==> src/rtl/custom_types_pkg.sv <==
// Shared types for the instruction cache: frame, address split, FSM state.
// No ports; imported by icache, icache_stats and icache_if.
package custom_types_pkg;

    localparam int ICACHE_SETS  = 16;
    localparam int ICACHE_IDX_W = $clog2(ICACHE_SETS);
    localparam int ICACHE_TAG_W = 32 - 2 - ICACHE_IDX_W;

    typedef enum logic {
        IDLE,
        FILL
    } icache_state_t;

    typedef struct packed {
        logic                    valid;
        logic [ICACHE_TAG_W-1:0] tag;
        logic [31:0]             data;
    } icache_frame_t;

    typedef struct packed {
        logic [ICACHE_TAG_W-1:0] tag;
        logic [ICACHE_IDX_W-1:0] idx;
        logic [1:0]              bytoff;
    } icache_addr_t;

endpackage

==> src/rtl/icache_stats.sv <==
// Saturating hit/miss counters for the icache (used under ICACHE_STATS_EN).
// Ports: CLK, nRST, hit_inc_i, miss_inc_i, hit_count_o, miss_count_o.
module icache_stats (
    input  logic        CLK,
    input  logic        nRST,
    input  logic        hit_inc_i,
    input  logic        miss_inc_i,
    output logic [31:0] hit_count_o,
    output logic [31:0] miss_count_o
);

    logic [31:0] hit_q, hit_d;
    logic [31:0] miss_q, miss_d;

    always_comb begin
        hit_d  = hit_q;
        miss_d = miss_q;
        if (hit_inc_i && hit_q != 32'hFFFF_FFFF) begin
            hit_d = hit_q + 32'd1;
        end
        if (miss_inc_i && miss_q != 32'hFFFF_FFFF) begin
            miss_d = miss_q + 32'd1;
        end
    end

    always_ff @(posedge CLK or negedge nRST) begin
        if (!nRST) begin
            hit_q  <= '0;
            miss_q <= '0;
        end else begin
            hit_q  <= hit_d;
            miss_q <= miss_d;
        end
    end

    assign hit_count_o  = hit_q;
    assign miss_count_o = miss_q;

endmodule

==> src/rtl/icache.sv <==
// Direct-mapped, one-word-per-frame instruction cache with single-word refill.
// Ports: CLK/nRST, fetch (imemREN, imemaddr, ihit, imemload), memory
// (iREN, iaddr, iwait, iload); hit_count/miss_count under ICACHE_STATS_EN.
module icache
    import custom_types_pkg::*;
(
    input  logic        CLK,
    input  logic        nRST,
    input  logic        imemREN,
    input  logic [31:0] imemaddr,
    output logic        ihit,
    output logic [31:0] imemload,
    output logic        iREN,
    output logic [31:0] iaddr,
    input  logic        iwait,
    input  logic [31:0] iload
`ifdef ICACHE_STATS_EN
    ,
    output logic [31:0] hit_count,
    output logic [31:0] miss_count
`endif
);

    icache_frame_t frames_q [ICACHE_SETS];
    icache_state_t state_q, state_d;
    logic [31:0]   miss_addr_q, miss_addr_d;

    icache_addr_t  req;
    icache_addr_t  miss;
    icache_frame_t look;
    logic          hit;
    logic          fill_we;
    logic          unused_bits;

    assign req  = imemaddr;
    assign miss = miss_addr_q;
    assign look = frames_q[req.idx];
    assign hit  = imemREN & look.valid & (look.tag == req.tag);
    assign unused_bits = ^{req.bytoff, miss.bytoff};

    always_comb begin
        state_d     = state_q;
        miss_addr_d = miss_addr_q;
        ihit        = 1'b0;
        imemload    = '0;
        iREN        = 1'b0;
        iaddr       = '0;
        fill_we     = 1'b0;
        unique case (state_q)
            IDLE: begin
                ihit = hit;
                if (hit) begin
                    imemload = look.data;
                end
                if (imemREN && !hit) begin
                    miss_addr_d = {imemaddr[31:2], 2'b00};
                    state_d     = FILL;
                end
            end
            FILL: begin
                // Fetch-side inputs are ignored here; the fill finishes
                // to the latched address and the next lookup happens in IDLE.
                iREN  = 1'b1;
                iaddr = miss_addr_q;
                if (!iwait) begin
                    fill_we = 1'b1;
                    state_d = IDLE;
                end
            end
            default: state_d = IDLE;
        endcase
    end

    always_ff @(posedge CLK or negedge nRST) begin
        if (!nRST) begin
            state_q     <= IDLE;
            miss_addr_q <= '0;
        end else begin
            state_q     <= state_d;
            miss_addr_q <= miss_addr_d;
        end
    end

    always_ff @(posedge CLK or negedge nRST) begin
        if (!nRST) begin
            for (int i = 0; i < ICACHE_SETS; i++) begin
                frames_q[i] <= '0;
            end
        end else if (fill_we) begin
            frames_q[miss.idx] <= '{valid: 1'b1, tag: miss.tag, data: iload};
        end
    end

`ifdef ICACHE_STATS_EN
    icache_stats u_stats (
        .CLK          (CLK),
        .nRST         (nRST),
        .hit_inc_i    (ihit),
        .miss_inc_i   (state_q == IDLE && imemREN && !hit),
        .hit_count_o  (hit_count),
        .miss_count_o (miss_count)
    );
`endif

endmodule

==> config.mk <==
export PLATFORM = ihp-sg13g2
export DESIGN_NAME = icache
export DESIGN_NICKNAME = d
export VERILOG_FILES = /design/src/rtl/custom_types_pkg.sv /design/src/rtl/icache_stats.sv /design/src/rtl/icache.sv
export SDC_FILE = /design/constraint.sdc
export NUM_CORES = 1
export LEC_CHECK = 0
export ABC_AREA = 1
export BUFFER_PORTS_ARGS = -buffer_cell sg13g2_buf_4
export CORE_UTILIZATION = 50
export CTS_CLUSTER_DIAMETER = 100
export DETAILED_ROUTE_END_ITERATION = 7
export GPL_TIMING_DRIVEN = 1
export PLACE_DENSITY_LB_ADDON = 0.08
export SKIP_LAST_GASP = 1
export SLEW_MARGIN = 30
export SYNTH_ARGS = -nofsm -noshare
export SYNTH_HDL_FRONTEND = slang
export SYNTH_HIERARCHICAL = 1
export SYNTH_SLANG_ARGS = --single-unit
==> constraint.sdc <==
create_clock -name CLK -period 8.1 [get_ports CLK]
set_clock_uncertainty 0.2 [all_clocks]
set_input_delay 2.43 -clock CLK [delete_from_list [all_inputs] [get_ports CLK]]
set_output_delay 2.43 -clock CLK [all_outputs]
set_load 0.01 [all_outputs]
== Yosys cells after proc, flatten, opt, wreduce, memory -nomap -nowiden ==
Index checks and enable logic that the tools add are counted.

* Add/sub/neg operators: 0
* Multipliers: 0
* Divide/modulo/power cells: 0
* Magnitude comparators: 3
* Eq/ne operators: 1
* Shift operators: 0
* Multiplexer cells: 16
* Bitwise logic cells: 5
* Reductions and logical operators: 4

{| class="wikitable"
|+ Operator list
! kind !! count
|-
| bitwise mux 944 bit || 1
|-
| binary-select mux 59 bit (select 4 bit) || 1
|-
| demux 59 bit (select 4 bit) || 1
|-
| 2-to-1 mux 59 bit || 3
|-
| 2-to-1 mux 32 bit || 3
|-
| == test 26 bit || 1
|-
| greater-or-equal comparator 5 bit, second input constant || 2
|-
| NOT 4 -> 5 bit || 2
|-
| 2-to-1 mux 1 bit || 6
|-
| less-than comparator 5 x 1 -> 1 bit, second input constant || 1
|-
| bitwise AND 1 bit || 2
|-
| logical AND 1 bit || 2
|-
| case mux 1 bit (2 select lines) || 1
|-
| AND reduction 2 bit || 1
|-
| logical NOT 1 bit || 1
|-
| NOT 1 bit || 1
|}

* Register bits: 975
* Latch bits: 0
* Bits in writable memories: 0
* Bits in read-only memories: 0
* Input bits: 68
* Output and inout bits: 66
* Logic and storage cells: 79
* Memories kept: 0

== Logic depth before layout (Yosys ltp) ==
Gate-level depths: netlist of run 1.

* Depth in word-level cells: 10
* Mapped depth: 23
* Depth with buffers taken out: 17

== Worst setup path after synthesis of run 1 ==
OpenSTA, ideal clock, no wires.

* Path type: input port to output port
* Start point: in imemaddr[4]
* End point: out imemload[13]
* Arrival time: 3707 ps
* Path slack: 1763 ps
* Cell stages on the path: 19
* Path buffers: 6
* Cell sequence: buf_16 > buf_16 > buf_16 > buf_16 > o21ai_1 > a21oi_1 > nand2_1 > nand3_1 > nand2_2 > nor2_1 > nor2_2 > nand2_1 > nor2_2 > nand2_2 > nor2_2 > nand3_1 > buf_4 > buf_16 > nor2_2

* Cells in the longest elaborated chain, start to end: 8
* Elaborated cells between the ends (all ways): 9

{| class="wikitable"
|+ Ends and longest elaborated chain
! item !! RTL line !! RTL
|-
| start, declared || icache.sv:10 || <nowiki>input logic [31:0] imemaddr,</nowiki>
|-
| NOT 4 -> 5 bit (implied by the code) * || icache.sv:37 || <nowiki>assign look = frames_q[req.idx];</nowiki>
|-
| binary-select mux 59 bit (select 4 bit) * || icache.sv:37 ||
|-
| 2-to-1 mux 59 bit (implied by the code) * (2 in a row) || icache.sv:37 ||
|-
| == test 26 bit or bitwise AND 1 bit (tied branches) || icache.sv:38 || <nowiki>assign hit = imemREN & look.valid & (look.tag == req.tag);</nowiki>
|-
| bitwise AND 1 bit || icache.sv:38 ||
|-
| 2-to-1 mux 32 bit * || icache.sv:52 || <nowiki>if (hit) begin</nowiki>
|-
| 2-to-1 mux 32 bit * || icache.sv:49 || <nowiki>unique case (state_q)</nowiki>
|-
| end, declared || icache.sv:12 || <nowiki>output logic [31:0] imemload,</nowiki>
|}

Every way passes the cells marked *; elsewhere a longest branch is shown, timed or not. The select of a mux whose other input is x is not followed.

== Worst setup path after layout of run 1 ==
* Start point: in imemaddr[4]
* End point: out imemload[11]

Same word-level chain as after synthesis.

==> qor.txt, run 1 <==
Outcome: complete, but fails checks
Failing checks: max-fanout violations
Worst reg2reg endpoint: frames_q[553]
Sequential area share after synthesis: 54.1%
Initial antenna violation count: 0
Hold path start: frames_q[353]
Drt pass-1 iters: 5
Startpoint types: primary input
Fillers: 9530
Pins Over Slew Limit: 0
Core Area: 0.174 mm^2
Min-Delay Endpoint: frames_q[353]
Layout Nets: 6425
DR vias: 40768
Reg2reg path depth: 9
Hold path depth: 1
GPL Wtd Cong: 0.482
Setup TNS: 0 ns
Dpl hpwl: 144000 um
Reg2reg setup slack: 4.97 ns
Syn Area/Cell: 15.6 um^2
Rows: 110
Final antenna-violating net count: 0
CTS buffer count: 171
Total GRT Usage: 11.8%
Max clock buf depth: 4
Area Overhead vs Synth: 11.9%
CP required: 5.47 ns
Synthesis-stage register bit count: 975
Pins over their fanout limit: 1
Kind of critical path: in -> out
Max-cap violation count: 0
RSZ-0062 raised after global routing: false
CTS tree: done
Drt first-iter violations: 2192
IO buf count: 129
Hold slack: 0.0815 ns
Vias per cell: 6.41
Largest net degree at the start of global routing: 17
Diodes inserted: 0
Pre-CTS WS: 0.529 ns
Worst VDD drop: 7.16 mV
Fin crit period: 7.58 ns
Share of layout cells above drive strength 1: 7.61%
# clock sinks: 975
Grt total ovfl: 0
Synth warn: 3
Synth top area share: 54.1%
Clock Latency Late Sink: 0.41 ns
Synth Instances: 5671
Leak pwr: 5.32 uW
Wirelength per Cell: 30.4 um
Leading cell type in the layout, fill and taps excluded: nand2_1
Number of post-CTS setup repair buffers: 0
Mapped cell area: 0.0883 mm^2
Vias in the first global route: 41063
Clk root buf: buf_16
DRC errors left: 0
Post-CTS Hold Buffers: 0
Launching point of the worst reg2reg path: state_q
Worst hold path type: reg -> reg
Worst setup margin: 0.517 ns
Die width: 455 um
PwrDens: 168 mW/mm^2
CP Capture Type: output pin
Worst Path Max Fanout: 8
Post-synth top area cell: dfrbpq_1
# IOs: 134
# Taps: 0
Fin area: 0.0988 mm^2
First-pass GRT wire length: 293000 um
Final setup fails: 0
PostCTS Resize Cnt: 0
Area of placed instances: 0.0908 mm^2
Rel. slew slack: 76.7%
F_max: 132 MHz
Routed WL: 193000 um
Area contributors post-synth: dfrbpq_1 54%, o21ai_1 13%, nand2_1 11%, nand3_1 4.8%, a21oi_1 2.9%
Worst-Margin Slew: 0.583 ns
Die area: 0.207 mm^2
# H-tree levels: 5
Die Y: 455 um
Reg clk slew, reported paths: 0.02 ns
Worst EP arrival: 4.95 ns
Tcrit/Tclk final: 93.6%
Most frequent cells in the layout: 1358 x nand2_1, 1255 x o21ai_1, 975 x dfrbpq_1
Initial Util: 50.6%
Distinct cells, synth: 31
Final Hold Fails: 0
## kinds of logic (layout without fill, tap and decap cells)
| logic type | count (synthesis) | count (layout) | share of synthesized area (%) |
|---|---|---|---|
| XOR/XNOR | 6 | 6 | 0.0986 |
| AND/OR/NAND/NOR | 2192 | 2192 | 20.1 |
| AO/OA/AOI/OAI | 1544 | 1544 | 15.9 |
| flip-flops | 975 | 975 | 54.1 |
| buffers and inverters | 939 | 1629 | 9.51 |
| other | 1 | 2 | 0.00822 |
| multiplexers | 14 | 14 | 0.288 |
## sequential cells by signal, indices dropped and copies added, names as in the netlist
name	flops
frames_q	944
miss	30
state_q	1
## through the flow
stage / util, % / instances / power [uW]
2_1_floorplan: - / 5672 / 11200
3_3_place_gp: 52.0 / 6183 / 11800
3_5_place_dp: 52.0 / 6184 / 11900
4_1_cts: 56.6 / 6362 / 16600
5_1_grt: 56.6 / 6362 / 17200
6_report: 56.6 / 6362 / 16600
## layer usage
layer   routed length, um  track usage (%)  vias to the layer above
Metal1                  -                -                    20683
Metal3              90900             20.1                      745
Metal2              97700             27.7                    19338
Metal4               4820           0.0520                        2
Metal5                  3                0                        -
## worst max-delay path by stage
stage,cells after the start,to,from
finish,16,imemload[11],imemaddr[4]
global route,19,imemload[20],imemaddr[4]
CTS,19,imemload[20],imemaddr[4]
detailed placement,19,imemload[20],imemaddr[4]
global placement,19,imemload[28],imemaddr[4]
floorplan,19,imemload[13],imemaddr[4]
## Yosys cell counts (all sizes together)
| cell type | number |
|---|---|
| nand3b | 42 |
| nor2 | 109 |
| nor3 | 8 |
| a21oi | 282 |
| dfrbpq | 975 |
| buf | 511 |
| nor2b | 32 |
| nand4 | 3 |
| nand2b | 85 |
| mux2 | 14 |
| a22oi | 7 |
| nand3 | 467 |
| o21ai | 1255 |
| inv | 428 |
| xnor2 | 6 |
| nand2 | 1445 |
| or2 | 1 |
| tielo | 1 |
## area by class of cell
type / instances / area, um^2 / share of cell area (%)
Clock buffer: 177 / 8030 / 8.13
Clock inverter: 1 / 5.44 / 0.00551
Inverter: 428 / 2370 / 2.40
Multi-Input combinational cell: 3756 / 32100 / 32.5
Sequential cell: 975 / 47800 / 48.3
Tie cell: 2 / 14.5 / 0.0147
Timing Repair Buffer: 1023 / 8480 / 8.59
## where the power goes
| group | switching, uW | internal, uW |
|---|---|---|
| clock network | 1540 | 3180 |
| logic | 1270 | 917 |
| registers | 595 | 9070 |
| total | 3400 | 13200 |
## worst max-delay path: stages
cell and delay (ns):
buf_4 0.14, buf_1 0.25, buf_1 0.27, buf_1 0.26, buf_1 0.21, buf_1 0.18
buf_1 0.18, buf_1 0.22, buf_1 0.22, a21oi_1 0.11, o21ai_1 0.05, nand3_1 0.10
nand3_1 0.07, nand2_1 0.08, nor2b_2 0.09, buf_4 0.07
Power figures use the tool's default switching activity.
==> run 2, diff against run 1 <==
- clock period: 8.1 -> 8 ns (I/O delays scaled with it)
==> run 2 against run 1 <==
- final cell count is essentially flat
- the flow still finishes with violations (max-fanout violations)
- critical endpoint is now imemload[14]
- clock power grew 1%
- count of clock-buffer cells in the layout is the same
- critical path type unchanged
- global-route usage is essentially flat
- total power grew 1.2%
==> qor.txt, run 2 (synthesized netlist as in run 1, its figures left out) <==
Power consumption: 16800 uW
Max reg flops: 944
Pins Over Slew Limit: 0
Initial antenna violation count: 1
Wirelength per Cell: 30.3 um
Hold path depth: 1
CP required: 5.40 ns
RSZ-0062 raised after global routing: false
Kind of critical path: in -> out
Dpl hpwl: 142000 um
Vias in the first global route: 40626
Final setup fails: 0
Pins over their fanout limit: 1
Metal4 GRT Util: 0.190%
Clk root buf: buf_16
Outcome: complete, but fails checks
Core Area: 0.174 mm^2
Layout Nets: 6421
Worst EP arrival: 4.90 ns
Top reg by flops: frames_q
Most frequent cells in the layout: 1358 x nand2_1, 1255 x o21ai_1, 975 x dfrbpq_1
Hold path start: frames_q[589]
Layer carrying the most global-route usage: Metal2
Post-CTS Hold Buffers: 0
Die area: 0.207 mm^2
Worst VDD drop: 4.31 mV
CP Capture Type: output pin
CTS buffer count: 171
Final antenna-violating net count: 0
Metal2 GRT Util: 27.9%
Leading cell type in the layout, fill and taps excluded: nand2_1
PwrDens: 170 mW/mm^2
Largest net degree at the start of global routing: 17
Max clock buf depth: 4
DRC errors left: 0
# IOs: 134
Number of post-CTS setup repair buffers: 0
Startpoint types: primary input
# Taps: 0
First-pass GRT wire length: 292000 um
Util after Layout: 56.6%
Metal3 usage: 19.8%
Worst hold path type: reg -> reg
Clock Latency Late Sink: 0.41 ns
# clock sinks: 975
PostCTS Resize Cnt: 0
Leak pwr: 5.31 uW
Rel. slew slack: 76.4%
Area Overhead vs Synth: 11.8%
Min-Delay Endpoint: frames_q[589]
Initial Util: 50.6%
Share of layout cells above drive strength 1: 7.41%
Reg clk slew, reported paths: 0.02 ns
Worst reg2reg endpoint: frames_q[660]
Reg2reg setup slack: 4.93 ns
Tcrit/Tclk final: 93.7%
Drt pass-1 iters: 7
Fin crit period: 7.50 ns
Total GRT Usage: 11.8%
Launching point of the worst reg2reg path: state_q
Setup TNS: 0 ns
Reg2reg path depth: 10
CTS tree: done
Grt total ovfl: 0
Routed WL: 193000 um
# H-tree levels: 5
GPL Wtd Cong: 0.484
Drt first-iter violations: 2132
Final Hold Fails: 0
Failing checks: max-fanout violations
Rows: 110
Worst-Margin Slew: 0.592 ns
Max-cap violation count: 0
F_max: 133 MHz
Worst Path Max Fanout: 8
Vias per cell: 6.39
Diodes inserted: 0
Die Y: 455 um
DR vias: 40648
Die width: 455 um
IO buf count: 129
## run 2: worst max-delay path by stage
stage | start | end | slack, ns
6_report | imemaddr[4] | imemload[14] | 0.50
5_1_grt | imemaddr[4] | imemload[20] | 0.21
4_1_cts | imemaddr[4] | imemload[20] | 0.42
3_5_place_dp | imemaddr[4] | imemload[20] | 0.43
3_3_place_gp | imemaddr[4] | imemload[23] | 0.41
2_1_floorplan | imemaddr[4] | imemload[13] | 1.72
## run 2: per-layer routing
layer	routed length (um)	up-vias
Metal1	-	20691
Metal2	98200	19221
Metal3	89100	730
Metal4	5220	6
Metal5	16	-
## run 2: critical path, cell delays in order
cell	delay (ns)
buf_4	0.14
buf_4	0.16
buf_2	0.14
buf_1	0.18
buf_1	0.21
a21oi_1	0.11
o21ai_1	0.06
nand3_1	0.08
nand3_1	0.07
nand2_1	0.06
nand2_1	0.07
nand4_1	0.14
nor2_1	0.11
nand2_1	0.08
nor2_2	0.07
nand3_1	0.19
buf_8	0.18
buf_1	0.23
nor2b_2	0.08
buf_4	0.11
## run 2: cell type report
cell class                 count  area, um^2
tie                            2        14.5
timing repair buffer        1019        8400
inverter                     428        2370
clock inverter                 1        5.44
sequential                   975       47800
fill                        9563       75700
clock buffer                 177        8030
multi-input combinational   3756       32100
## run 2: metrics by stage
stage	instances	instance area, um^2	hold slack, ns	setup WS (ns)
floorplan	5672	88300	0.0630	1.72
CTS	6358	98700	0.0816	0.418
detailed placement	6180	90700	0.0744	0.429
global route	6358	98700	0.0918	0.208
finish	6358	98700	0.0799	0.501
global placement	6180	90700	0.0733	0.414
## run 2: where the power goes
part	switching, uW	internal [uW]
Sequential	606	9190
Clock	1560	3220
Combinational	1280	927
Total	3440	13300
==> run 3, diff against run 2 <==
- REMOVE_ABC_BUFFERS: default -> 1
==> run 3 against run 2 <==
- flip-flop and latch count unchanged
- largest cell class unchanged
- critical path type unchanged
- highest routed layer unchanged
- via count down 0.79%
- the run still ends with max-fanout violations unresolved
- final cell count about the same
==> qor.txt, run 3 (synthesized netlist as in run 1, its figures left out) <==
Largest net degree at the start of global routing: 17
First-pass GRT wire length: 291000 um
Die Y: 455 um
Fin crit period: 7.54 ns
Layout Nets: 6417
Worst-Margin Slew: 0.733 ns
Diodes inserted: 0
Failing checks: max-fanout violations
Slowest-stage cell, CP: buf_1
Metal3 wire length: 92300 um
Clock Latency Late Sink: 0.41 ns
Final Hold Fails: 0
PostCTS Resize Cnt: 0
Worst Path Max Fanout: 8
Post-Place Cells: 6176
Metal2 WL: 94600 um
Leak pwr: 5.31 uW
Pins Over Slew Limit: 0
Worst VDD drop: 15.6 mV
Worst Setup SP: imemaddr[4]
Outcome: complete, but fails checks
Die width: 455 um
Most frequent CP cell: buf_4
# clock sinks: 975
Dpl hpwl: 143000 um
RSZ-0062 raised after global routing: false
DR vias: 40328
PwrDens: 170 mW/mm^2
Top reg by flops: frames_q
Share of layout cells above drive strength 1: 7.63%
# IOs: 134
Post-CTS Hold Buffers: 0
Worst EP arrival: 4.94 ns
Pins over their fanout limit: 1
Rows: 110
Vias in the first global route: 40917
Final antenna-violating net count: 0
Initial Util: 50.6%
Worst hold path type: reg -> reg
Initial antenna violation count: 0
Number of post-CTS setup repair buffers: 0
Reg2reg setup slack: 4.91 ns
IO buf count: 129
# H-tree levels: 5
Vias per cell: 6.35
Area Overhead vs Synth: 11.8%
Max clock buf depth: 4
Final setup fails: 0
Drt pass-1 iters: 5
Leading cell type in the layout, fill and taps excluded: nand2_1
Routed WL: 192000 um
Reg clk slew, reported paths: 0.02 ns
Setup TNS: 0 ns
Clk root buf: buf_16
Wirelength per Cell: 30.2 um
Crit path to: imemload[21]
Launching point of the worst reg2reg path: state_q
Max stage delay on crit path: 0.26 ns
Metal4 routed WL: 5030 um
Total GRT Usage: 11.7%
Max-cap violation count: 0
Tcrit/Tclk final: 94.2%
# Taps: 0
Most frequent cells in the layout: 1358 x nand2_1, 1255 x o21ai_1, 975 x dfrbpq_1
Drt first-iter violations: 2033
F_max: 133 MHz
Critical path, cell by cell: buf_4 -> buf_2 -> buf_4 -> buf_1 -> buf_1 -> nor2_1 -> nand3b_1 -> nand3_1 -> nand3_1 -> nand2_1 -> nand2_1 -> nand2_2 -> nand2_1 -> nor2_2 -> nand2_2 -> nor2_2 -> nand3_1 -> buf_4 -> buf_1 -> nor2b_2 -> buf_4
Max reg flops: 944
Core Area: 0.174 mm^2
Die area: 0.207 mm^2
DRC errors left: 0
Rel. slew slack: 70.8%
Kind of critical path: in -> out
Grt total ovfl: 0
Post-Layout Cell Count: 6354
CTS tree: done
CP required: 5.40 ns
CTS buffer count: 171
Reg2reg path depth: 11
Worst reg2reg endpoint: frames_q[16]
CP Capture Type: output pin
GPL Wtd Cong: 0.477
Fillers: 9565
Startpoint types: primary input
==> run 3: stage by stage <==
stage	util (%)	hold slack, ns	power [uW]	setup WS, ns	cell area, um^2
finish	56.6	0.0790	16800	0.463	98700
global route	56.6	0.0938	17400	0.188	98700
CTS	56.6	0.0806	16800	0.413	98700
detailed placement	52.0	0.0742	12000	0.418	90700
global placement	52.0	0.0740	11900	0.445	90700
floorplan	-	0.0630	11200	0.170	82300
==> run 3: routing by layer <==
layer | vias to the layer above | GRT usage [%] | part of all wire, %
Metal3 | 693 | 20.6 | 48
Metal4 | 12 | 0.154 | 2.6
Metal5 | - | 0 | 0.027
Metal1 | 20683 | - | -
Metal2 | 18940 | 26.6 | 49
==> run 3: area by class of cell <==
| type | instances | area, um^2 | share of cell area [%] |
|---|---|---|---|
| clock buffer | 177 | 8030 | 8.13 |
| clock inverter | 1 | 5.44 | 0.00551 |
| inverter | 428 | 2370 | 2.40 |
| multi-input combinational | 3756 | 32100 | 32.5 |
| sequential | 975 | 47800 | 48.4 |
| tie | 2 | 14.5 | 0.0147 |
| timing repair buffer | 1015 | 8400 | 8.51 |
==> run 3: worst min path at each step <==
stage,start,slack (ns),depth (start not counted),to
after floorplan,frames_q[353],0.06,1,frames_q[353]
after global routing,frames_q[814],0.09,2,frames_q[814]
after detailed placement,frames_q[707],0.07,1,frames_q[707]
final,frames_q[766],0.08,1,frames_q[766]
after global placement,frames_q[707],0.07,1,frames_q[707]
after CTS,frames_q[707],0.08,1,frames_q[707]
==> run 3: power by group <==
part           internal (uW)  switching, uW
Clock                   3220           1550
Combinational            928           1270
Sequential              9190            608
Total                  13300           3430
==> run 3: worst max-delay path: cells and delay by family <==
kind,cells,cell delay (ns)
and+or+nand+nor,13,1.13
buffers and inverters,8,1.38
